This run uses the ASAP7 PDK with modified .lib files. The gates' delay, capacitance and power values were changed, so the results differ from those of the original ASAP7. The other PDK files (.lef, .gds, wire RC) are unchanged.

### config.mk
export PLATFORM = asap7
export DESIGN_NAME = i3c_ahb_manager
export DESIGN_NICKNAME = d
export VERILOG_FILES = /design/src/rtl/i3c_ahb_manager.sv
export SDC_FILE = /design/constraint.sdc
export NUM_CORES = 1
export LEC_CHECK = 0
export BC_NLDM_LIB_FILES = /design/modified/asap7sc7p5t_AO_RVT_FF_nldm_211120.lib /design/modified/asap7sc7p5t_INVBUF_RVT_FF_nldm_220122.lib /design/modified/asap7sc7p5t_OA_RVT_FF_nldm_211120.lib /design/modified/asap7sc7p5t_SIMPLE_RVT_FF_nldm_211120.lib /design/modified/asap7sc7p5t_SEQ_RVT_FF_nldm_220123.lib
export BUFFER_PORTS_ARGS = -buffer_cell BUFx2_ASAP7_75t_R
export CORE_ASPECT_RATIO = 1.4
export CORE_UTILIZATION = 47
export CORNER = BC
export CTS_CLUSTER_SIZE = 20
export DETAILED_ROUTE_END_ITERATION = 10
export GPL_TIMING_DRIVEN = 1
export HOLD_SLACK_MARGIN = 2.0
export PLACE_DENSITY = 0.8
export SYNTH_ARGS = -nofsm -noshare
export SYNTH_HDL_FRONTEND = slang
export SYNTH_SLANG_ARGS = --single-unit
### constraint.sdc
# times in ps, capacitances in fF
create_clock -name clk_i -period 260 [get_ports clk_i]
set_input_delay 52 -clock clk_i [delete_from_list [all_inputs] [get_ports clk_i]]
set_output_delay 52 -clock clk_i [all_outputs]
set_load 1 [all_outputs]
### src/rtl/i3c_ahb_manager.sv
// Single-outstanding AHB-Lite manager: converts a valid/ready CSR request into
// one non-pipelined AHB transfer and returns data/error/wait info on a response channel.
module i3c_ahb_manager #(
  parameter int AhbAddrWidth = 32,
  parameter int AhbDataWidth = 64
) (
  input  logic                      clk_i,
  input  logic                      rst_ni,
  input  logic                      req_valid_i,
  output logic                      req_ready_o,
  input  logic                      req_write_i,
  input  logic [AhbAddrWidth-1:0]   req_addr_i,
  input  logic [2:0]                req_size_i,
  input  logic [AhbDataWidth-1:0]   req_wdata_i,
  output logic                      rsp_valid_o,
  input  logic                      rsp_ready_i,
  output logic [AhbDataWidth-1:0]   rsp_rdata_o,
  output logic                      rsp_err_o,
  output logic [7:0]                rsp_wait_o,
  output logic [AhbAddrWidth-1:0]   haddr_o,
  output logic [2:0]                hburst_o,
  output logic [3:0]                hprot_o,
  output logic [2:0]                hsize_o,
  output logic [1:0]                htrans_o,
  output logic [AhbDataWidth-1:0]   hwdata_o,
  output logic [AhbDataWidth/8-1:0] hwstrb_o,
  output logic                      hwrite_o,
  output logic                      hsel_o,
  output logic                      hready_o,
  input  logic [AhbDataWidth-1:0]   hrdata_i,
  input  logic                      hreadyout_i,
  input  logic                      hresp_i
);

  localparam int NumBytes = AhbDataWidth / 8;
  localparam int SizeMax  = $clog2(NumBytes);

  localparam logic [1:0] HtransIdle   = 2'b00;
  localparam logic [1:0] HtransNonseq = 2'b10;

  typedef enum logic [1:0] {
    ST_IDLE,
    ST_ADDR,
    ST_DATA,
    ST_RESP
  } state_e;

  state_e r_state;
  state_e w_state_next;

  logic                    r_req_ready;
  logic                    r_rsp_valid;
  logic                    r_rsp_err;
  logic [AhbDataWidth-1:0] r_rsp_rdata;
  logic [7:0]              r_wait;
  logic                    r_err_flag;
  logic [AhbAddrWidth-1:0] r_haddr;
  logic [2:0]              r_hsize;
  logic [1:0]              r_htrans;
  logic                    r_hwrite;
  logic                    r_hsel;
  logic [AhbDataWidth-1:0] r_hwdata;
  logic [NumBytes-1:0]     r_hwstrb;
  logic [AhbDataWidth-1:0] r_wdata;

  logic w_accept;
  logic w_legal;
  logic w_err_final;

  // Size must fit the bus and the address must be naturally aligned to it.
  function automatic logic f_legal(input logic [AhbAddrWidth-1:0] addr,
                                   input logic [2:0] size);
    logic ok;
    ok = (int'(size) <= SizeMax);
    for (int i = 0; i < SizeMax; i++) begin
      if ((i < int'(size)) && addr[i]) ok = 1'b0;
    end
    return ok;
  endfunction

  function automatic logic [NumBytes-1:0] f_strb(input logic [AhbAddrWidth-1:0] addr,
                                                 input logic [2:0] size);
    logic [NumBytes-1:0] strb;
    int off;
    int len;
    strb = '0;
    off  = int'(addr[SizeMax-1:0]);
    len  = 1 << size;
    for (int i = 0; i < NumBytes; i++) begin
      strb[i] = (i >= off) && (i < off + len);
    end
    return strb;
  endfunction

  assign w_accept    = req_valid_i & r_req_ready;
  assign w_legal     = f_legal(req_addr_i, req_size_i);
  assign w_err_final = r_err_flag | hresp_i;

  always_ff @(posedge clk_i or negedge rst_ni) begin
    if (!rst_ni) r_state <= ST_IDLE;
    else         r_state <= w_state_next;
  end

  always_comb begin
    w_state_next = r_state;
    unique case (r_state)
      ST_IDLE: if (w_accept)    w_state_next = w_legal ? ST_ADDR : ST_RESP;
      ST_ADDR: if (hreadyout_i) w_state_next = ST_DATA;
      ST_DATA: if (hreadyout_i) w_state_next = ST_RESP;
      ST_RESP: if (rsp_ready_i) w_state_next = ST_IDLE;
      default:                  w_state_next = ST_IDLE;
    endcase
  end

  // Output registers are loaded on the transition into the phase they describe,
  // so every bus and response output comes straight from a flop.
  always_ff @(posedge clk_i or negedge rst_ni) begin
    if (!rst_ni) begin
      r_req_ready <= 1'b1;
      r_rsp_valid <= 1'b0;
      r_rsp_err   <= 1'b0;
      r_rsp_rdata <= '0;
      r_wait      <= '0;
      r_err_flag  <= 1'b0;
      r_haddr     <= '0;
      r_hsize     <= '0;
      r_htrans    <= HtransIdle;
      r_hwrite    <= 1'b0;
      r_hsel      <= 1'b0;
      r_hwdata    <= '0;
      r_hwstrb    <= '0;
      r_wdata     <= '0;
    end else begin
      unique case (r_state)
        ST_IDLE: begin
          if (w_accept) begin
            r_req_ready <= 1'b0;
            if (w_legal) begin
              r_htrans <= HtransNonseq;
              r_hsel   <= 1'b1;
              r_haddr  <= req_addr_i;
              r_hsize  <= req_size_i;
              r_hwrite <= req_write_i;
              r_wdata  <= req_wdata_i;
            end else begin
              r_rsp_valid <= 1'b1;
              r_rsp_err   <= 1'b1;
              r_rsp_rdata <= '0;
            end
          end
        end
        ST_ADDR: begin
          if (hreadyout_i) begin
            r_htrans <= HtransIdle;
            r_hsel   <= 1'b0;
            r_hwdata <= r_hwrite ? r_wdata : '0;
            r_hwstrb <= r_hwrite ? f_strb(r_haddr, r_hsize) : '0;
          end
        end
        ST_DATA: begin
          if (!hreadyout_i) begin
            if (r_wait != 8'hFF) r_wait <= r_wait + 8'd1;
            if (hresp_i) r_err_flag <= 1'b1;
          end else begin
            r_hwdata    <= '0;
            r_hwstrb    <= '0;
            r_rsp_valid <= 1'b1;
            r_rsp_err   <= w_err_final;
            r_rsp_rdata <= (!r_hwrite && !w_err_final) ? hrdata_i : '0;
          end
        end
        ST_RESP: begin
          if (rsp_ready_i) begin
            r_rsp_valid <= 1'b0;
            r_rsp_err   <= 1'b0;
            r_rsp_rdata <= '0;
            r_wait      <= '0;
            r_err_flag  <= 1'b0;
            r_req_ready <= 1'b1;
          end
        end
        default: ;
      endcase
    end
  end

  assign req_ready_o = r_req_ready;
  assign rsp_valid_o = r_rsp_valid;
  assign rsp_rdata_o = r_rsp_rdata;
  assign rsp_err_o   = r_rsp_err;
  assign rsp_wait_o  = r_wait;
  assign haddr_o     = r_haddr;
  assign hburst_o    = 3'b000;
  assign hprot_o     = 4'b0011;
  assign hsize_o     = r_hsize;
  assign htrans_o    = r_htrans;
  assign hwdata_o    = r_hwdata;
  assign hwstrb_o    = r_hwstrb;
  assign hwrite_o    = r_hwrite;
  assign hsel_o      = r_hsel;
  assign hready_o    = hreadyout_i;

endmodule

### asap7_excerpts/config.mk
# Some lines of asap7/config.mk
# A value set with ?= is a default, which the design's own settings replace.
export DONT_USE_CELLS          = *x1p*_ASAP7* *xp*_ASAP7*
export DONT_USE_CELLS          += SDF* ICG*
export IO_PLACER_H             ?= M4
export IO_PLACER_V             ?= M5
export MIN_ROUTING_LAYER       ?= M2
export MIN_CLK_ROUTING_LAYER   ?= M4
export MAX_ROUTING_LAYER       ?= M7
### asap7_excerpts/tech.lef
# Some lines of asap7/lef/asap7_tech_1x_201209.lef
LAYER M1
  TYPE ROUTING ;
  DIRECTION VERTICAL ;
  PITCH 0.036 ;
  WIDTH 0.018 ;
END M1
LAYER M2
  TYPE ROUTING ;
  DIRECTION HORIZONTAL ;
  WIDTH 0.018 ;
  PITCH 0.045 0.036 ;
END M2
LAYER M3
  TYPE ROUTING ;
  DIRECTION VERTICAL ;
  PITCH 0.036 ;
  WIDTH 0.018 ;
END M3
LAYER M4
  TYPE ROUTING ;
  DIRECTION HORIZONTAL ;
  PITCH 0.048 ;
  WIDTH 0.024 ;
END M4
LAYER M5
  TYPE ROUTING ;
  DIRECTION VERTICAL ;
  PITCH 0.048 ;
  WIDTH 0.024 ;
END M5
LAYER M6
  TYPE ROUTING ;
  DIRECTION HORIZONTAL ;
  PITCH 0.064 ;
  WIDTH 0.032 ;
END M6
LAYER M7
  TYPE ROUTING ;
  DIRECTION VERTICAL ;
  PITCH 0.064 ;
  WIDTH 0.032 ;
  TYPE ROUTING ;
  DIRECTION VERTICAL ;
END M7
# Some lines of asap7/lef/asap7sc7p5t_28_R_1x_220121a.lef
SITE asap7sc7p5t
  CLASS CORE ;
  SIZE 0.054 BY 0.270 ;
END asap7sc7p5t
### asap7_excerpts/setRC.tcl
# Some lines of asap7/setRC.tcl
# Resistance in kohm and capacitance in fF, per um of wire. Final timing uses extracted values instead.
set_layer_rc -layer M2 -resistance 4.62311E-02 -capacitance 1.84542E-01
set_layer_rc -layer M3 -resistance 3.63251E-02 -capacitance 1.53955E-01
set_layer_rc -layer M4 -resistance 2.03083E-02 -capacitance 1.89434E-01
set_layer_rc -layer M5 -resistance 1.93005E-02 -capacitance 1.71593E-01
set_layer_rc -layer M6 -resistance 1.18619E-02 -capacitance 1.76146E-01
set_layer_rc -layer M7 -resistance 1.25311E-02 -capacitance 1.47030E-01
set_wire_rc -signal -resistance 3.23151E-02 -capacitance 1.73323E-01
set_wire_rc -clock -resistance 5.13971E-02 -capacitance 1.44549E-01
### asap7_excerpts/modified/cells.lib
/* Modified .lib (not the original ASAP7 values) */
/* Excerpt of the modified library that the flow read. Cells: for some kinds of gate, the type with
   the most instances after synthesis (run 1). It also covers part of the worst setup path after
   synthesis (run 1). Some of that path's arcs have their delay table, with only the index points
   near the path's slews and loads. Where several tables fit an arc's edges, the slowest sets its
   delay; tables that set no delay on this path are left out. The other tables are samples, cut to
   their first index points. Units and nominal conditions, the same in each file, are given once.
   Other cells, attributes and tables are omitted. */
/* /design/modified/asap7sc7p5t_AO_RVT_FF_nldm_211120.lib (modified) */
library (asap7sc7p5t_AO_RVT_FF_nldm_211120) {
  delay_model : table_lookup;
  capacitive_load_unit (1,ff);
  leakage_power_unit : "1pW";
  time_unit : "1ps";
  voltage_unit : "1V";
  nom_voltage : 0.77;
  lu_table_template (delay_template_7x7_x1) {
    variable_1 : input_net_transition;
    variable_2 : total_output_net_capacitance;
  }
  power_lut_template (power_template_7x7_x1) {
    variable_1 : input_transition_time;
    variable_2 : total_output_net_capacitance;
  }
  cell (AO21x1_ASAP7_75t_R) {
    area : 0.08748;
    leakage_power () {
      value : 142.706;
    }
    pin (Y) {
      direction : output;
      function : "(A1 * A2) + (B)";
      timing () {
        related_pin : "B";
        timing_sense : positive_unate;
        timing_type : combinational;
        when : "(!A1 * A2)";
        cell_fall (delay_template_7x7_x1) {
          index_1 ("5, 10");
          index_2 ("0.72, 1.44, 2.88");
          values ( \
            "13.787, 15.7954, 19.2844", \
            "14.8126, 16.8226, 20.3013" \
          );
        }
      }
      internal_power () {
        related_pin : "B";
        when : "(!A1 * !A2)";
        rise_power (power_template_7x7_x1) {
          index_1 ("5, 10");
          index_2 ("0.72, 1.44, 2.88");
          values ( \
            "0.112107, 0.117381, 0.121954", \
            "0.106724, 0.111064, 0.115798" \
          );
        }
      }
    }
    pin (A1) {
      direction : input;
      capacitance : 0.79981;
      rise_capacitance : 0.79981;
      fall_capacitance : 0.78896;
    }
    pin (A2) {
      direction : input;
      capacitance : 0.818083;
      rise_capacitance : 0.818083;
      fall_capacitance : 0.817861;
    }
    pin (B) {
      direction : input;
      capacitance : 0.818457;
      rise_capacitance : 0.808595;
      fall_capacitance : 0.818457;
    }
  }
}
/* /design/modified/asap7sc7p5t_INVBUF_RVT_FF_nldm_220122.lib (modified) */
library (asap7sc7p5t_INVBUF_RVT_FF_nldm_211120) {
  lu_table_template (delay_template_7x7_x1) {
    variable_1 : input_net_transition;
    variable_2 : total_output_net_capacitance;
  }
  cell (BUFx2_ASAP7_75t_R) {
    area : 0.0729;
    leakage_power () {
      value : 85.239;
    }
    pin (Y) {
      direction : output;
      function : "A";
      timing () {
        related_pin : "A";
        timing_sense : positive_unate;
        timing_type : combinational;
        cell_rise (delay_template_7x7_x1) {
          index_1 ("5, 10");
          index_2 ("1.44, 2.88, 5.76");
          values ( \
            "8.85477, 10.4506, 13.2804", \
            "9.91875, 11.5105, 14.342" \
          );
        }
      }
    }
    pin (A) {
      direction : input;
      capacitance : 0.715532;
      rise_capacitance : 0.715532;
      fall_capacitance : 0.715115;
    }
  }
  cell (INVx1_ASAP7_75t_R) {
    area : 0.04374;
    leakage_power () {
      value : 57.7307;
    }
    pin (Y) {
      direction : output;
      function : "!A";
      timing () {
        related_pin : "A";
        timing_sense : negative_unate;
        timing_type : combinational;
        cell_rise (delay_template_7x7_x1) {
          index_1 ("5, 10, 20");
          index_2 ("0.72, 1.44");
          values ( \
            "3.34624, 4.6186", \
            "4.2985, 5.70207", \
            "5.64612, 7.51049" \
          );
        }
      }
    }
    pin (A) {
      direction : input;
      capacitance : 0.608507;
      rise_capacitance : 0.608473;
      fall_capacitance : 0.608507;
    }
  }
}
/* /design/modified/asap7sc7p5t_OA_RVT_FF_nldm_211120.lib (modified) */
library (asap7sc7p5t_OA_RVT_FF_nldm_211120) {
  lu_table_template (delay_template_7x7_x1) {
    variable_1 : input_net_transition;
    variable_2 : total_output_net_capacitance;
  }
  power_lut_template (power_template_7x7_x1) {
    variable_1 : input_transition_time;
    variable_2 : total_output_net_capacitance;
  }
  cell (OA211x2_ASAP7_75t_R) {
    area : 0.11664;
    pin (Y) {
      direction : output;
      function : "(A1 * B * C) + (A2 * B * C)";
      timing () {
        related_pin : "A2";
        timing_sense : positive_unate;
        timing_type : combinational;
        cell_fall (delay_template_7x7_x1) {
          index_1 ("5, 10, 20");
          index_2 ("1.44, 2.88");
          values ( \
            "18.4774, 20.7991", \
            "19.5527, 21.8652", \
            "22.0919, 24.4046" \
          );
        }
      }
    }
    pin (A1) {
      direction : input;
      capacitance : 0.611518;
      rise_capacitance : 0.606402;
      fall_capacitance : 0.611518;
    }
    pin (A2) {
      direction : input;
      capacitance : 0.644573;
      rise_capacitance : 0.644176;
      fall_capacitance : 0.644573;
    }
    pin (B) {
      direction : input;
      capacitance : 0.493829;
      rise_capacitance : 0.493829;
      fall_capacitance : 0.486229;
    }
    pin (C) {
      direction : input;
      capacitance : 0.505405;
      rise_capacitance : 0.505405;
      fall_capacitance : 0.49623;
    }
  }
  cell (OAI22x1_ASAP7_75t_R) {
    area : 0.1458;
    leakage_power () {
      value : 172.912;
    }
    pin (Y) {
      direction : output;
      function : "(!A1 * !A2) + (!B1 * !B2)";
      internal_power () {
        related_pin : "B2";
        when : "(!A1 * A2 * !B1)";
        rise_power (power_template_7x7_x1) {
          index_1 ("5, 10, 20");
          index_2 ("0.72, 1.44, 2.88");
          values ( \
            "0.816629, 0.818797, 0.824", \
            "0.802635, 0.803305, 0.812445", \
            "0.80011, 0.801733, 0.798099" \
          );
        }
      }
    }
    pin (A1) {
      direction : input;
      capacitance : 1.35333;
      rise_capacitance : 1.33486;
      fall_capacitance : 1.35333;
    }
    pin (A2) {
      direction : input;
      capacitance : 1.50876;
      rise_capacitance : 1.50876;
      fall_capacitance : 1.50768;
    }
    pin (B1) {
      direction : input;
      capacitance : 1.24796;
      rise_capacitance : 1.2464;
      fall_capacitance : 1.24796;
    }
    pin (B2) {
      direction : input;
      capacitance : 1.41166;
      rise_capacitance : 1.41166;
      fall_capacitance : 1.39308;
    }
  }
}
/* /design/modified/asap7sc7p5t_SIMPLE_RVT_FF_nldm_211120.lib (modified) */
library (asap7sc7p5t_SIMPLE_RVT_FF_nldm_250407) {
  lu_table_template (delay_template_7x7) {
    variable_1 : input_net_transition;
    variable_2 : total_output_net_capacitance;
  }
  cell (AND3x1_ASAP7_75t_R) {
    area : 0.08748;
    pin (Y) {
      direction : output;
      function : "(A * B * C)";
      timing () {
        related_pin : "A";
        timing_sense : positive_unate;
        timing_type : combinational;
        cell_rise (delay_template_7x7) {
          index_1 ("20, 40, 80");
          index_2 ("2.88, 5.76, 11.52");
          values ( \
            "19.9124, 25.8338, 37.1387", \
            "22.5425, 28.5838, 39.9358", \
            "26.1045, 32.127, 43.5924" \
          );
        }
      }
    }
    pin (A) {
      direction : input;
      capacitance : 0.803586;
      rise_capacitance : 0.802479;
      fall_capacitance : 0.803586;
    }
    pin (B) {
      direction : input;
      capacitance : 0.75331;
      rise_capacitance : 0.75331;
      fall_capacitance : 0.739569;
    }
    pin (C) {
      direction : input;
      capacitance : 0.793863;
      rise_capacitance : 0.793863;
      fall_capacitance : 0.779178;
    }
  }
  cell (AND4x1_ASAP7_75t_R) {
    area : 0.10206;
    cell_leakage_power : 49.8962;
    leakage_power () {
      value : 49.8962;
    }
    pin (Y) {
      direction : output;
      function : "(A * B * C * D)";
    }
    pin (A) {
      direction : input;
      capacitance : 0.808836;
      rise_capacitance : 0.807357;
      fall_capacitance : 0.808836;
    }
    pin (B) {
      direction : input;
      capacitance : 0.755047;
      rise_capacitance : 0.755047;
      fall_capacitance : 0.742079;
    }
    pin (C) {
      direction : input;
      capacitance : 0.752897;
      rise_capacitance : 0.752897;
      fall_capacitance : 0.738777;
    }
    pin (D) {
      direction : input;
      capacitance : 0.774969;
      rise_capacitance : 0.774969;
      fall_capacitance : 0.759953;
    }
  }
  cell (FAx1_ASAP7_75t_R) {
    area : 0.20412;
    cell_leakage_power : 146.884;
    leakage_power () {
      value : 146.884;
    }
    pin (CON) {
      direction : output;
      function : "(!A * !B) + (!A * !CI) + (!B * !CI)";
      timing () {
        related_pin : "CI";
        timing_sense : negative_unate;
        timing_type : combinational;
        when : "(!A * B)";
        cell_rise (delay_template_7x7) {
          index_1 ("5, 10");
          index_2 ("0.72, 1.44");
          values ( \
            "11.5883, 14.927", \
            "12.8142, 16.1745" \
          );
        }
      }
    }
    pin (SN) {
      direction : output;
      function : "(A * B * !CI) + (A * !B * CI) + (!A * B * CI) + (!A * !B * !CI)";
    }
    pin (A) {
      direction : input;
      capacitance : 2.71756;
      rise_capacitance : 2.71756;
      fall_capacitance : 2.71506;
    }
    pin (B) {
      direction : input;
      capacitance : 2.98183;
      rise_capacitance : 2.97748;
      fall_capacitance : 2.98183;
    }
    pin (CI) {
      direction : input;
      capacitance : 2.19622;
      rise_capacitance : 2.19322;
      fall_capacitance : 2.19622;
    }
  }
  cell (NAND2x1_ASAP7_75t_R) {
    area : 0.08748;
    cell_leakage_power : 102.232;
    leakage_power () {
      value : 102.232;
    }
    pin (Y) {
      direction : output;
      function : "(!A) + (!B)";
      timing () {
        related_pin : "B";
        timing_sense : negative_unate;
        timing_type : combinational;
        cell_fall (delay_template_7x7) {
          index_1 ("10, 20");
          index_2 ("1.44, 2.88, 5.76");
          values ( \
            "5.14998, 7.0825, 10.8255", \
            "6.37355, 8.84723, 12.7842" \
          );
        }
      }
    }
    pin (A) {
      direction : input;
      capacitance : 1.43504;
      rise_capacitance : 1.43504;
      fall_capacitance : 1.39026;
    }
    pin (B) {
      direction : input;
      capacitance : 1.43713;
      rise_capacitance : 1.43499;
      fall_capacitance : 1.43713;
    }
  }
  cell (NOR2x1_ASAP7_75t_R) {
    area : 0.08748;
    cell_leakage_power : 51.3776;
    leakage_power () {
      value : 51.3776;
    }
    pin (Y) {
      direction : output;
      function : "(!A * !B)";
      timing () {
        related_pin : "A";
        timing_sense : negative_unate;
        timing_type : combinational;
        cell_rise (delay_template_7x7) {
          index_1 ("5, 10");
          index_2 ("0.72, 1.44, 2.88");
          values ( \
            "4.8051, 6.14292, 8.75952", \
            "5.6682, 7.04872, 9.67841" \
          );
        }
      }
    }
    pin (A) {
      direction : input;
      capacitance : 1.45985;
      rise_capacitance : 1.41069;
      fall_capacitance : 1.45985;
    }
    pin (B) {
      direction : input;
      capacitance : 1.47961;
      rise_capacitance : 1.47961;
      fall_capacitance : 1.47699;
    }
  }
  cell (OR3x1_ASAP7_75t_R) {
    area : 0.08748;
    cell_leakage_power : 74.2628;
    leakage_power () {
      value : 74.2628;
    }
    pin (Y) {
      direction : output;
      function : "(A) + (B) + (C)";
      timing () {
        related_pin : "B";
        timing_sense : positive_unate;
        timing_type : combinational;
        cell_fall (delay_template_7x7) {
          index_1 ("5, 10, 20");
          index_2 ("0.72, 1.44, 2.88");
          values ( \
            "15.5657, 17.6429, 21.0922", \
            "16.4226, 18.4944, 21.9394", \
            "18.2046, 20.2747, 23.7271" \
          );
        }
      }
    }
    pin (A) {
      direction : input;
      capacitance : 0.784434;
      rise_capacitance : 0.784434;
      fall_capacitance : 0.78296;
    }
    pin (B) {
      direction : input;
      capacitance : 0.735824;
      rise_capacitance : 0.721752;
      fall_capacitance : 0.735824;
    }
    pin (C) {
      direction : input;
      capacitance : 0.775522;
      rise_capacitance : 0.759796;
      fall_capacitance : 0.775522;
    }
  }
  cell (TIEHIx1_ASAP7_75t_R) {
    area : 0.04374;
    cell_leakage_power : 0.795658;
    leakage_power () {
      value : 0.795658;
    }
    pin (H) {
      direction : output;
      function : "1";
    }
  }
  cell (XOR2x2_ASAP7_75t_R) {
    area : 0.16038;
    cell_leakage_power : 137.216;
    leakage_power () {
      value : 137.216;
    }
    pin (Y) {
      direction : output;
      function : "(A * !B) + (!A * B)";
      timing () {
        related_pin : "B";
        timing_sense : non_unate;
        timing_type : combinational;
        cell_fall (delay_template_7x7) {
          index_1 ("20, 40, 80");
          index_2 ("1.44, 2.88");
          values ( \
            "18.949, 21.1365", \
            "22.2828, 24.5197", \
            "27.2699, 29.6203" \
          );
        }
      }
    }
    pin (A) {
      direction : input;
      capacitance : 0.896243;
      rise_capacitance : 0.826847;
      fall_capacitance : 0.896243;
    }
    pin (B) {
      direction : input;
      capacitance : 0.973566;
      rise_capacitance : 0.973566;
      fall_capacitance : 0.96768;
    }
  }
}
/* /design/modified/asap7sc7p5t_SEQ_RVT_FF_nldm_220123.lib (modified) */
library (asap7sc7p5t_SEQ_RVT_FF_nldm_220123) {
  lu_table_template (delay_template_7x7) {
    variable_1 : input_net_transition;
    variable_2 : total_output_net_capacitance;
  }
  power_lut_template (passive_power_template_7x1) {
    variable_1 : input_transition_time;
  }
  cell (DFFASRHQNx1_ASAP7_75t_R) {
    area : 0.37908;
    leakage_power () {
      value : 322.234;
    }
    pin (QN) {
      direction : output;
      function : "IQN";
      timing () {
        related_pin : "CLK";
        timing_sense : non_unate;
        timing_type : rising_edge;
        cell_rise (delay_template_7x7) {
          index_1 ("5, 10");
          index_2 ("2.88, 5.76, 11.52, 23.04");
          values ( \
            "40.2857, 48.7056, 63.0284, 89.8101", \
            "41.6151, 50.0332, 64.3882, 91.1125" \
          );
        }
      }
    }
    pin (CLK) {
      direction : input;
      capacitance : 0.442774;
      rise_capacitance : 0.442774;
      fall_capacitance : 0.442603;
      internal_power () {
        when : "(!D * !RESETN * !SETN * !QN)";
        rise_power (passive_power_template_7x1) {
          index_1 ("5, 10, 20");
          values ( \
            "0.32781, 0.323067, 0.318473" \
          );
        }
      }
    }
    pin (D) {
      direction : input;
      capacitance : 0.548618;
      rise_capacitance : 0.548618;
      fall_capacitance : 0.54605;
    }
    pin (RESETN) {
      direction : input;
      capacitance : 0.70656;
      rise_capacitance : 0.70656;
      fall_capacitance : 0.704267;
    }
    pin (SETN) {
      direction : input;
      capacitance : 1.02472;
      rise_capacitance : 1.02266;
      fall_capacitance : 1.02472;
    }
    ff (IQN,IQNN) {
      clear : "!SETN";
      clocked_on : "CLK";
      next_state : "!D";
      preset : "!RESETN";
    }
  }
}
# results with the modified .lib
The excerpt's cells in the synthesized netlist (run 1)

Cells by type:

| cell                          | count | area (um^2) |
|---|---|---|
| DFFASRHQNx1                   | 251   | 95.149 |
| INVx1                         | 191   | 8.354 |
| AO21x1                        | 169   | 14.784 |
| NOR2x1                        | 101   | 8.835 |
| OAI22x1                       | 67    | 9.769 |
| AND4x1                        | 66    | 6.736 |
| BUFx2                         | 66    | 4.811 |
| OR3x1                         | 16    | 1.400 |
| OA211x2                       | 6     | 0.700 |
| NAND2x1                       | 6     | 0.525 |
| AND3x1                        | 5     | 0.437 |
| FAx1                          | 1     | 0.204 |
| XOR2x2                        | 1     | 0.160 |
| TIEHIx1                       | 1     | 0.044 |
| types not in the excerpt (20) | 78    | 8.442 |
| all cells                     | 1025  | 160.351 |

Cell delays on the worst setup path before layout (run 1)

No wires, ideal clock.

Path type: reg-to-reg
Clock arrival at the launching flip-flop: 0.0 ps

Arc by arc:

| cell        | timing arc | edge in and out | slew at the input (ps) | load (fF) | cell delay (ps) |
|---|---|---|---|---|---|
| DFFASRHQNx1 | CLK->QN    | rise->rise      | 0.0                    | 6.39      | 48.9 |
| AND3x1      | A->Y       | rise->rise      | 41.2                   | 2.95      | 22.8 |
| NAND2x1     | B->Y       | rise->fall      | 16.6                   | 2.20      | 7.2 |
| FAx1        | CI->CON    | fall->rise      | 9.6                    | 0.97      | 13.9 |
| XOR2x2      | B->Y       | rise->fall      | 28.3                   | 2.29      | 21.6 |
| OR3x1       | B->Y       | fall->fall      | 9.3                    | 2.30      | 20.4 |
| AO21x1      | A2->Y      | fall->fall      | 13.1                   | 3.39      | 21.0 |
| OA211x2     | A2->Y      | fall->fall      | 18.2                   | 0.82      | 20.6 |
| AO21x1      | B->Y       | fall->fall      | 8.4                    | 0.55      | 14.0 |

Arrival: 190.5 ps
Required time: 255.5 ps
Path slack: 65.0 ps

# results with the modified .lib
==> metrics.md, run 1 <==
| Metric | Value |
|---|---|
| Vias/cell | `between 6 and 7` |
| First-pass GRT wire length | `5840 µm` |
| Worst setup margin | `roughly 31 ps` |
| # DRC | `0` |
| Top-area cell type share of the netlist area | `~60%` |
| Maximum fanout along the worst path | `66` |
| Highest clock rate | `4.36 GHz` |
| DP Area | `199 µm²` |
| Unrepaired setup endpoints after global routing | `no` |
| Clock-pin slew on the worst setup and hold paths | `9 ps` |
| Final hold violations | `0` |
| Worst r2r src | `r_state[1]` |
| Fin. max-slew vios | `0` |
| Max_cap viols | `0` |
| Worst hold-check path type | `in -> async` |
| Post-route setup TNS | `0 ps` |
| Row count | `80` |
| Endpoints failing setup | `0` |
| Cells along the critical path | `BUFx3 > INVx2 > OR3x1 > OA22x2 > NAND2x1 > BUFx6f > AO21x1` |
| Gr ovfl total | `0` |
| Register area share after synthesis | `~59%` |
| Distinct cell type count after synthesis | `34` |
| Count of buffers from port buffering | `355` |
| Total global-route track usage | `10.7%` |
| Final Util | `around three fifths` |
| Share of layout cells above drive strength 1 | `roughly 28%` |
| Post-CTS Setup Bufs | `0` |
| Routed M4 length | `565 µm` |
| Worst Setup End Kind | `flip-flop` |
| Final #Nets | `roughly 1,800` |
| Vias in the first global route | `11,136` |
| Post-Syn Area | `160 µm²` |
| CP arrival | `about 260 ps` |
| Finished Layout Cells | `1,761` |
| Clk_skew | `6.82 ps` |
| Worst IR drop on VDD | `13.6 mV` |
| First DRT Iteration DRCs | `305` |
| Finished Cell Area | `204 µm²` |
| Post-synthesis register bit count | `251` |
| Status | `completed` |
| Kind of cell adding the most delay to the critical path | `compound AO/OA/AOI/OAI gates` |
| Highest-delay cell along the critical path | `DFFASRHQNx1` |
| Pin count of the biggest net entering global routing | `67` |
| CTS tree | `built` |
| CP max stage delay | `about 35 ps` |
| Worst-case reg-to-reg path depth | `7` |
| Dpl ws | `49.7 ps` |
| Routability congestion estimate from global placement | `0.581` |
| Die area | `420 µm²` |
| Via Count | `11,729` |
| Worst setup SP type | `flip-flop` |
| M2 Wirelength | `approximately 1200 µm` |
| Syn_area_per_cell | `0.156 µm²` |
| Leakage Power | `124 nW` |
| Area Overhead vs Synth | `27.4%` |
| Clock latency on the worst-skew pair | `46 ps` |
| Cts repair resizes | `0` |
| Min cycle time layout | `roughly 230 ps` |
| I/O pin total | `364` |
| Relative slew margins | `42.2%` |
| Post-cts hold buffer count | `0` |
| ANT cells | `0` |
| Reg-to-reg endpoint | `rsp_rdata_o[29]` |
| Count of buffer and inverter cells on the critical path | `3` |
| Synth area leader | `DFFASRHQNx1` |
| Syn Inst Count | `a little over 1,000` |
| Clock Tree Buf Depth | `3` |
| Worst-margin pin slew | `~180 ps` |
| WL/cell | `2.16 µm` |
| Synth warn | `1` |
| Total clock sinks | `251` |
| Req. time, crit path | `around 290 ps` |
| Top routing layer in use | `M5` |
| Placed cell count | `between 1,500 and 2,000` |
| Chip height | `23.9 µm` |
| Crit path kind | `reg -> reg` |
| Routed WL | `around 3800 µm` |
| Pwr Total | `6.70 mW` |
| Max H-tree Level | `1` |
| Final Hold Slack | `4.12 ps` |
| TritonCTS Buffers | `16` |
| Post-DRT Antenna Nets | `0` |
| Fin crit share | `88.1%` |
| Core footprint | `between 300 and 400 µm²` |
| Synth area leaders | `DFFASRHQNx1, AO21x1, OAI22x1, NOR2x1, INVx1` |
| Die span in x | `17.6 µm` |
| R2R Setup Slk | `31 ps` |
| Pwr Density | `32,800 nW/µm²` |
| M3 Routed Length | `~1800 µm` |
| CTS root buf | `BUFx8` |
| First-pass detailed-route iteration total | `4` |
| Detail Placement HPWL | `2850 µm` |
| Initial core utilization | `47.7%` |
-- cell usage in the layout, fill, tap and decap left out, types with 7 or more instances in the layout --
cell type	n
AO21x1	169
AND4x1	66
OR3x1	16
DFFASRHQNx1	251
OR2x2	7
INVx1	191
BUFx16f	14
BUFx2	354
AND2x2	7
TIEHIx1	253
OAI22x1	67
NOR2x1	101
BUFx3	19
BUFx6f	8
OA21x2	15
-- kinds of logic (layout without fill, tap and decap cells) --
family | count (synthesis) | count (layout) | share of synthesized area, %
compound gates | 281 | 281 | 18.7
xor+xnor | 1 | 1 | 0.100
fa+ha+maj | 1 | 1 | 0.127
buf+inv | 272 | 591 | 9.01
flops | 251 | 251 | 59.3
other cells | 2 | 259 | 0.0546
simple gates | 217 | 217 | 12.6
-- cell type report --
| type | instances | area [µm²] |
|---|---|---|
| fillers | 1701 | 132 |
| well taps | 160 | 4.67 |
| tie cells | 259 | 11.3 |
| inverters | 192 | 8.41 |
| repair buffers | 381 | 28.6 |
| flip-flops and latches | 251 | 95.1 |
| clock buffers | 17 | 5.02 |
| multi-input cells | 500 | 50.8 |
| clock inverters | 1 | 0.321 |
-- worst max-delay path by stage --
stage,from,to,slack [ps],cells after the start
floorplan,hsize_o[2],hwstrb_o[1],65,8
global placement,req_size_i[1],rsp_rdata_o[29],52,7
detailed placement,req_size_i[1],rsp_rdata_o[32],50,7
CTS,hsize_o[0],hwstrb_o[4],52,7
global route,r_state[1],rsp_rdata_o[63],37,7
finish,r_state[1],rsp_rdata_o[29],31,7
-- synth_stat cells, drive strengths merged --
cell / number
AND2: 7
AND3: 5
AND4: 66
AND5: 1
AO21: 169
AO22: 1
AO31: 1
AO32: 6
AOI21: 4
AOI211: 1
AOI22: 4
BUF: 80
DFFASRHQN: 251
FA: 1
INV: 192
NAND2: 6
NAND3: 2
NOR2: 101
NOR3: 1
OA21: 15
OA211: 6
OA22: 1
OA31: 1
OAI21: 5
OAI22: 67
OR2: 7
OR3: 16
OR4: 4
OR5: 1
TIEHI: 1
TIELO: 1
XOR2: 1
-- flip-flops by register name, summed over array words and instances (netlist names), 2 cells and up --
register / flops
rsp_rdata_o: 64
r_wdata: 64
hsize_o: 3
hwstrb_o: 8
haddr_o: 32
rsp_wait_o: 8
r_state: 2
hwdata_o: 64
-- layer usage --
layer	up-vias	track usage, %
M1	4234	-
M3	982	21.5
M4	227	4.79
M2	6286	22.3
M7	-	0
M6	0	0
M5	0	4.40
-- power by group --
group | switching (mW) | total [mW] | leakage (nW) | internal, mW
Sequential | 0.562 | 2.76 | 47.1 | 2.20
Clock | 0.474 | 1.11 | 5.09 | 0.636
Combinational | 1.45 | 2.83 | 71.5 | 1.38
Total | 2.49 | 6.70 | 124 | 4.21
(Power assumes the default switching activity.)
==> run 2: changes to the inputs <==
--- a/config.mk
+++ b/config.mk
@@ -7,14 +7,17 @@
 export LEC_CHECK = 0
 export BC_NLDM_LIB_FILES = /design/modified/asap7sc7p5t_AO_RVT_FF_nldm_211120.lib /design/modified/asap7sc7p5t_INVBUF_RVT_FF_nldm_220122.lib /design/modified/asap7sc7p5t_OA_RVT_FF_nldm_211120.lib /design/modified/asap7sc7p5t_SIMPLE_RVT_FF_nldm_211120.lib /design/modified/asap7sc7p5t_SEQ_RVT_FF_nldm_220123.lib
 export BUFFER_PORTS_ARGS = -buffer_cell BUFx2_ASAP7_75t_R
+export CAP_MARGIN = 20
+export CELL_PAD_IN_SITES_DETAIL_PLACEMENT = 1
+export CELL_PAD_IN_SITES_GLOBAL_PLACEMENT = 1
 export CORE_ASPECT_RATIO = 1.4
-export CORE_UTILIZATION = 47
+export CORE_UTILIZATION = 42
 export CORNER = BC
 export CTS_CLUSTER_SIZE = 20
 export DETAILED_ROUTE_END_ITERATION = 10
 export GPL_TIMING_DRIVEN = 1
 export HOLD_SLACK_MARGIN = 2.0
-export PLACE_DENSITY = 0.8
+export PLACE_DENSITY = 0.88
 export SYNTH_ARGS = -nofsm -noshare
 export SYNTH_HDL_FRONTEND = slang
 export SYNTH_SLANG_ARGS = --single-unit
# results with the modified .lib
==> run 2 against run 1 <==
Clock-buffer cell count is the same. Register-to-register slack gained 6 ps. Maximum frequency rose by 2.6%. Critical endpoint is now rsp_rdata_o[35].
==> metrics.md, run 2 (same netlist as run 1, synthesis figures left out) <==
| Metric | Value |
|---|---|
| Status | `completed` |
| Crit path kind | `reg -> reg` |
| Count of buffers from port buffering | `355 (unchanged)` |
| Req. time, crit path | `292 ps (about the same)` |
| Final hold violations | `0 (unchanged)` |
| Area Overhead vs Synth | `28.7%` |
| Relative slew margins | `59.9% (+18 points)` |
| Dpl ws | `48.9 ps (-0.745 ps)` |
| Max_cap viols | `0 (unchanged)` |
| Via Count | `11,738 (+0.077%)` |
| CTS tree | `built` |
| Clock latency on the worst-skew pair | `46 ps (about the same)` |
| Unrepaired setup endpoints after global routing | `no` |
| Fin. max-slew vios | `0 (unchanged)` |
| Cells along the critical path | `BUFx3 > INVx2 > OR3x1 > OA22x2 > BUFx24 > AND4x1 > AO21x1` |
| Sequential Area | `95.1 µm² (unchanged)` |
| Pin count of the biggest net entering global routing | `67 (unchanged)` |
| WL/cell | `2.31 µm (+7.0%)` |
| Worst setup SP type | `flip-flop` |
| Worst r2r src | `r_state[1]` |
| ANT cells | `0 (unchanged)` |
| Routed WL | `4120 µm (+8.3%)` |
| Routability congestion estimate from global placement | `0.575 (-1.1%)` |
| TritonCTS Buffers | `16 (unchanged)` |
| Post-cts hold buffer count | `0 (unchanged)` |
| Worst hold-check path type | `in -> reg` |
| Kind of cell adding the most delay to the critical path | `simple AND/OR/NAND/NOR gates` |
| Fin crit share | `85.9% (-2.2 points)` |
| Pwr Density | `32,900 nW/µm² (+0.48%)` |
| First-pass detailed-route iteration total | `4 (unchanged)` |
| Worst-case reg-to-reg path depth | `7 (unchanged)` |
| Worst setup margin | `36.6 ps (+5.73 ps)` |
| Most frequent cells in the layout | `BUFx2, TIEHIx1, DFFASRHQNx1` |
| Detail Placement HPWL | `3200 µm (+12%)` |
| CTS root buf | `BUFx8` |
| Clock Tree Buf Depth | `3 (unchanged)` |
| Highest clock rate | `4.48 GHz (+2.6%)` |
| Chip height | `25.1 µm (+5.3%)` |
| Filler cell count | `2,646 (+56%)` |
| Critical path depth | `7 (unchanged)` |
| Total global-route track usage | `10.5% (-0.22 points)` |
| Worst-margin pin slew | `128 ps (-56.8 ps)` |
| Vias in the first global route | `11,632 (+4.5%)` |
| Min cycle time layout | `223 ps (-5.73 ps)` |
| Finished Layout Cells | `1,782 (+1.2%)` |
| Die span in x | `18.5 µm (+5.1%)` |
| Max H-tree Level | `1 (unchanged)` |
| CP max stage delay | `34 ps (about the same)` |
| Clock-pin slew on the worst setup and hold paths | `11 ps (+2 ps)` |
| Total clock sinks | `251 (unchanged)` |
| Post-DRT Antenna Nets | `0 (unchanged)` |
| Post-route setup TNS | `0 ps (unchanged)` |
| Vias/cell | `6.59 (-1.1%)` |
| Area of the multi-input gates | `50.8 µm² (unchanged)` |
| Gr ovfl total | `0 (unchanged)` |
| CP arrival | `255 ps (-5 ps)` |
| Pwr Total | `6.79 mW (+1.4%)` |
| Share of layout cells above drive strength 1 | `28.0% (+0.49 points)` |
| Row count | `85 (+6.3%)` |
| Initial core utilization | `42.4% (-5.3 points)` |
| Cts repair resizes | `0 (unchanged)` |
| Final #Nets | `1,783 (+0.62%)` |
| Die area | `465 µm² (+11%)` |
| Leakage Power | `126 nW (+1.7%)` |
| Worst Setup End Kind | `flip-flop` |
| Post-CTS Setup Bufs | `0 (unchanged)` |
| Count of buffer and inverter cells on the critical path | `3 (unchanged)` |
| Highest-delay cell along the critical path | `DFFASRHQNx1` |
| # DRC | `0 (unchanged)` |
| Maximum fanout along the worst path | `57 (-14%)` |
| Commonest non-fill, non-tap cell in the layout | `BUFx2` |
| First DRT Iteration DRCs | `344 (+13%)` |
| Placed cell count | `1,764 (+1.2%)` |
| Core footprint | `378 µm² (+13%)` |
| Hold path startpoint | `req_addr_i[9]` |
| Clk_skew | `4.96 ps (-1.86 ps)` |
| Endpoints failing setup | `0 (unchanged)` |
| First-pass GRT wire length | `6340 µm (+8.6%)` |
| Worst IR drop on VDD | `16.1 mV (+18%)` |
| I/O pin total | `364 (unchanged)` |
| Critical Path Start | `r_state[1]` |
| Cells on Worst Hold Path | `2` |
## run 2: changes by cell type in the layout (fill, tap and decap cells not counted), sizes merged
| cell | delta |
|---|---|
| BUF | +11 |
## run 2: power breakdown
group          leakage (nW)  switching [mW]  internal [mW]
Sequential             47.1           0.570           2.20
Clock                  5.09           0.482          0.636
Combinational          73.5            1.48           1.43
Total                   126            2.53           4.26
## run 2: layout make-up
class / count / share of cell area [%]
clock buffer: 17 / 2.43
clock inverter: 1 / 0.155
inverter: 192 / 4.08
multi-input combinational: 500 / 24.6
sequential: 251 / 46.1
tap: 170 / 2.40
tie: 259 / 5.49
timing repair buffer: 392 / 14.7
## run 2: metal layers
| metal | vias to the layer above | track usage [%] | wire [µm] |
|---|---|---|---|
| M5 | 2 | 3.45 | 198 |
| M3 | 849 | 22.7 | 2120 |
| M4 | 204 | 4.68 | 536 |
| M7 | - | 0 | 0 |
| M1 | 4256 | - | - |
| M2 | 6427 | 20.5 | 1270 |
| M6 | 0 | 0 | 0 |
## run 2: final timing paths
path                                   end  slack [ps]
max in group asynchronous   rsp_rdata_o[7]         157
min in group asynchronous  rsp_rdata_o[12]          15
max reg2reg                rsp_rdata_o[35]          37
min reg2reg                   hwdata_o[42]          33
min                             haddr_o[9]          14
max                        rsp_rdata_o[35]          37
## run 2: metrics by stage
stage | hold slack (ps) | area, µm² | util (%)
finish | 14.0 | 206 | 54.6
global route | 12.0 | 206 | 54.6
CTS | 12.8 | 206 | 54.6
detailed placement | 32.9 | 201 | 53.2
global placement | 32.9 | 201 | 53.2
floorplan | 29.6 | 172 | -
==> run 3: changes to the inputs <==
--- a/config.mk
+++ b/config.mk
@@ -11,13 +11,13 @@
 export CELL_PAD_IN_SITES_DETAIL_PLACEMENT = 1
 export CELL_PAD_IN_SITES_GLOBAL_PLACEMENT = 1
 export CORE_ASPECT_RATIO = 1.4
-export CORE_UTILIZATION = 42
+export CORE_UTILIZATION = 45
 export CORNER = BC
 export CTS_CLUSTER_SIZE = 20
 export DETAILED_ROUTE_END_ITERATION = 10
-export GPL_TIMING_DRIVEN = 1
 export HOLD_SLACK_MARGIN = 2.0
-export PLACE_DENSITY = 0.88
+export PLACE_DENSITY = 0.92
+export RECOVER_POWER = 100
 export SYNTH_ARGS = -nofsm -noshare
 export SYNTH_HDL_FRONTEND = slang
 export SYNTH_SLANG_ARGS = --single-unit
==> constraint.sdc (replaced) <==
# times in ps, capacitances in fF
create_clock -name clk_i -period 280 [get_ports clk_i]
set_input_delay 56 -clock clk_i [delete_from_list [all_inputs] [get_ports clk_i]]
set_output_delay 56 -clock clk_i [all_outputs]
set_load 1 [all_outputs]
# results with the modified .lib
==> run 3 against run 2 <==
Maximum frequency decreased by 10%. Utilization is 3.5 points higher. Clock-buffer cell count decreased by 1. Sequential share of layout area rose by 0.47 points. Global-route usage grew 0.89 points. Worst hold slack gained 3.1 ps. Power down 8.0%. Worst setup slack got worse by 4.9 ps. Critical path type unchanged. Critical endpoint is now hwdata_o[29].
==> metrics.md, run 3 (same netlist as run 1, synthesis figures left out) <==
| Metric | Value |
|---|---|
| Status | `completed` |
| First-pass detailed-route iteration total | `4 (unchanged)` |
| ANT cells | `0 (unchanged)` |
| Fin. max-slew vios | `0 (unchanged)` |
| Unrepaired setup endpoints after global routing | `no` |
| Final hold violations | `0 (unchanged)` |
| CTS root buf | `BUFx8` |
| Die area | `437 µm² (-6.1%)` |
| Critical Path Start | `r_state[1]` |
| Req. time, crit path | `310 ps (+18 ps)` |
| Relative slew margins | `35.6% (-24 points)` |
| Vias in the first global route | `11,739 (+0.92%)` |
| Clock Tree Buf Depth | `3 (unchanged)` |
| First DRT Iteration DRCs | `241 (-30%)` |
| Vias/cell | `6.70 (+1.8%)` |
| Count of buffers from port buffering | `355 (unchanged)` |
| Routed M4 length | `531 µm (-0.93%)` |
| Via Count | `11,838 (+0.85%)` |
| Post-CTS Setup Bufs | `0 (unchanged)` |
| Post-route setup TNS | `0 ps (unchanged)` |
| Worst setup margin | `31.7 ps (-4.88 ps)` |
| Pwr Density | `30,600 nW/µm² (-7.0%)` |
| Area of the multi-input gates | `50.8 µm² (about the same)` |
| Routed WL | `4240 µm (+2.9%)` |
| Pin count of the biggest net entering global routing | `65 (-3.0%)` |
| Routability congestion estimate from global placement | `0.578 (+0.64%)` |
| Gr ovfl total | `0 (unchanged)` |
| Worst setup SP type | `flip-flop` |
| M3 Routed Length | `2130 µm (+0.33%)` |
| Fin crit share | `88.7% (+2.7 points)` |
| CTS tree | `built` |
| Clock latency on the worst-skew pair | `47 ps (+2 ps)` |
| Total clock sinks | `251 (unchanged)` |
| Detail Placement HPWL | `3230 µm (+1.2%)` |
| Leakage Power | `123 nW (-2.2%)` |
| Core footprint | `351 µm² (-7.0%)` |
| WL/cell | `2.40 µm (+3.9%)` |
| Chip height | `24.3 µm (-3.1%)` |
| Worst IR drop on VDD | `12.9 mV (-20%)` |
| Post-cts hold buffer count | `0 (unchanged)` |
| Cts repair resizes | `0 (unchanged)` |
| DP Area | `199 µm² (-0.75%)` |
| # DRC | `0 (unchanged)` |
| Worst hold-check path type | `in -> reg` |
| Dpl ws | `64.1 ps (+15.2 ps)` |
| Sequential Area | `95.1 µm² (unchanged)` |
| Maximum fanout along the worst path | `32 (-44%)` |
| Max_cap viols | `0 (unchanged)` |
| Worst r2r src | `r_state[1]` |
| Share of layout cells above drive strength 1 | `27.5% (-0.57 points)` |
| Endpoints failing setup | `0 (unchanged)` |
| Commonest non-fill, non-tap cell in the layout | `BUFx2` |
| Final #Nets | `1,773 (-0.56%)` |
| CP arrival | `278 ps (+23 ps)` |
| Highest clock rate | `4.03 GHz (-10%)` |
| Worst Setup End Kind | `flip-flop` |
| Area Overhead vs Synth | `27.4%` |
| Clk_skew | `5.74 ps (+0.776 ps)` |
| Row count | `82 (-3.5%)` |
| Die span in x | `18.0 µm (-3.0%)` |
| Filler cell count | `2,522 (-4.7%)` |
| TritonCTS Buffers | `16 (unchanged)` |
| Worst-margin pin slew | `206 ps (+77.9 ps)` |
| I/O pin total | `364 (unchanged)` |
| Hold path startpoint | `req_wdata_i[37]` |
| Min cycle time layout | `248 ps (+24.9 ps)` |
| First-pass GRT wire length | `6410 µm (+1.1%)` |
| Crit path kind | `reg -> reg` |
| Max H-tree Level | `1 (unchanged)` |
| Most frequent cells in the layout | `BUFx2, TIEHIx1, DFFASRHQNx1` |
| Initial core utilization | `45.6% (+3.2 points)` |
| Total global-route track usage | `11.4% (+0.89 points)` |
| M2 Wirelength | `1300 µm (+2.8%)` |
| Post-DRT Antenna Nets | `0 (unchanged)` |
| Finished Cell Area | `204 µm² (-1.0%)` |
| Clock-pin slew on the worst setup and hold paths | `13 ps (about the same)` |
[run 3: cell types whose count changed in the layout (fill, tap and decap cells not counted), sizes merged]
cell and change:
BUF -11, CKINVDC +1
[run 3: area by class of cell]
class / count / area share [%]
sequential: 251 / 46.6
multi-input combinational: 500 / 24.9
timing repair buffer: 382 / 13.9
tie: 259 / 5.55
inverter: 192 / 4.11
tap: 164 / 2.34
clock buffer: 16 / 2.30
clock inverter: 2 / 0.371
[run 3: final timing paths]
kind / to / slack [ps] / cells after the start
max in group asynchronous: r_wdata[58] / 117 / 2
worst min register to register: hwdata_o[60] / 32 / 1
worst max-delay path: hwdata_o[29] / 32 / 4
worst min-delay path: r_wdata[37] / 17 / 2
worst max register to register: hwdata_o[29] / 32 / 4
min in group asynchronous: rsp_rdata_o[25] / 19 / 1
[run 3: power by group]
| part | leakage [nW] | internal [mW] | switching (mW) | total, mW |
|---|---|---|---|---|
| sequential | 47.1 | 2.04 | 0.547 | 2.58 |
| clock | 5.24 | 0.562 | 0.459 | 1.02 |
| combinational | 70.7 | 1.28 | 1.36 | 2.65 |
| total | 123 | 3.88 | 2.37 | 6.25 |
[run 3: metrics by stage]
stage	util, %	hold WS (ps)	cells	power (mW)
after detailed placement	56.7	32.9	1748	5.25
after global routing	58.1	14.1	1766	6.45
after CTS	58.3	10.0	1766	6.28
final	58.1	17.1	1766	6.25
after floorplan	-	31.9	1282	4.42
after global placement	56.7	32.7	1748	5.19
[run 3: per-layer routing]
| layer | vias up | global-route usage [%] | share of wire, % |
|---|---|---|---|
| M7 | - | 0 | 0 |
| M1 | 4236 | - | - |
| M3 | 899 | 24.1 | 50 |
| M4 | 213 | 4.64 | 13 |
| M2 | 6490 | 22.8 | 31 |
| M6 | 0 | 0 | 0 |
| M5 | 0 | 4.40 | 6.7 |
[run 3: critical path, cell delays in order, from the launching register on]
cell	delay (ps)
DFFASRHQNx1	55
INVx1	28
OR4x1	57
BUFx2	48
OAI22x1	19
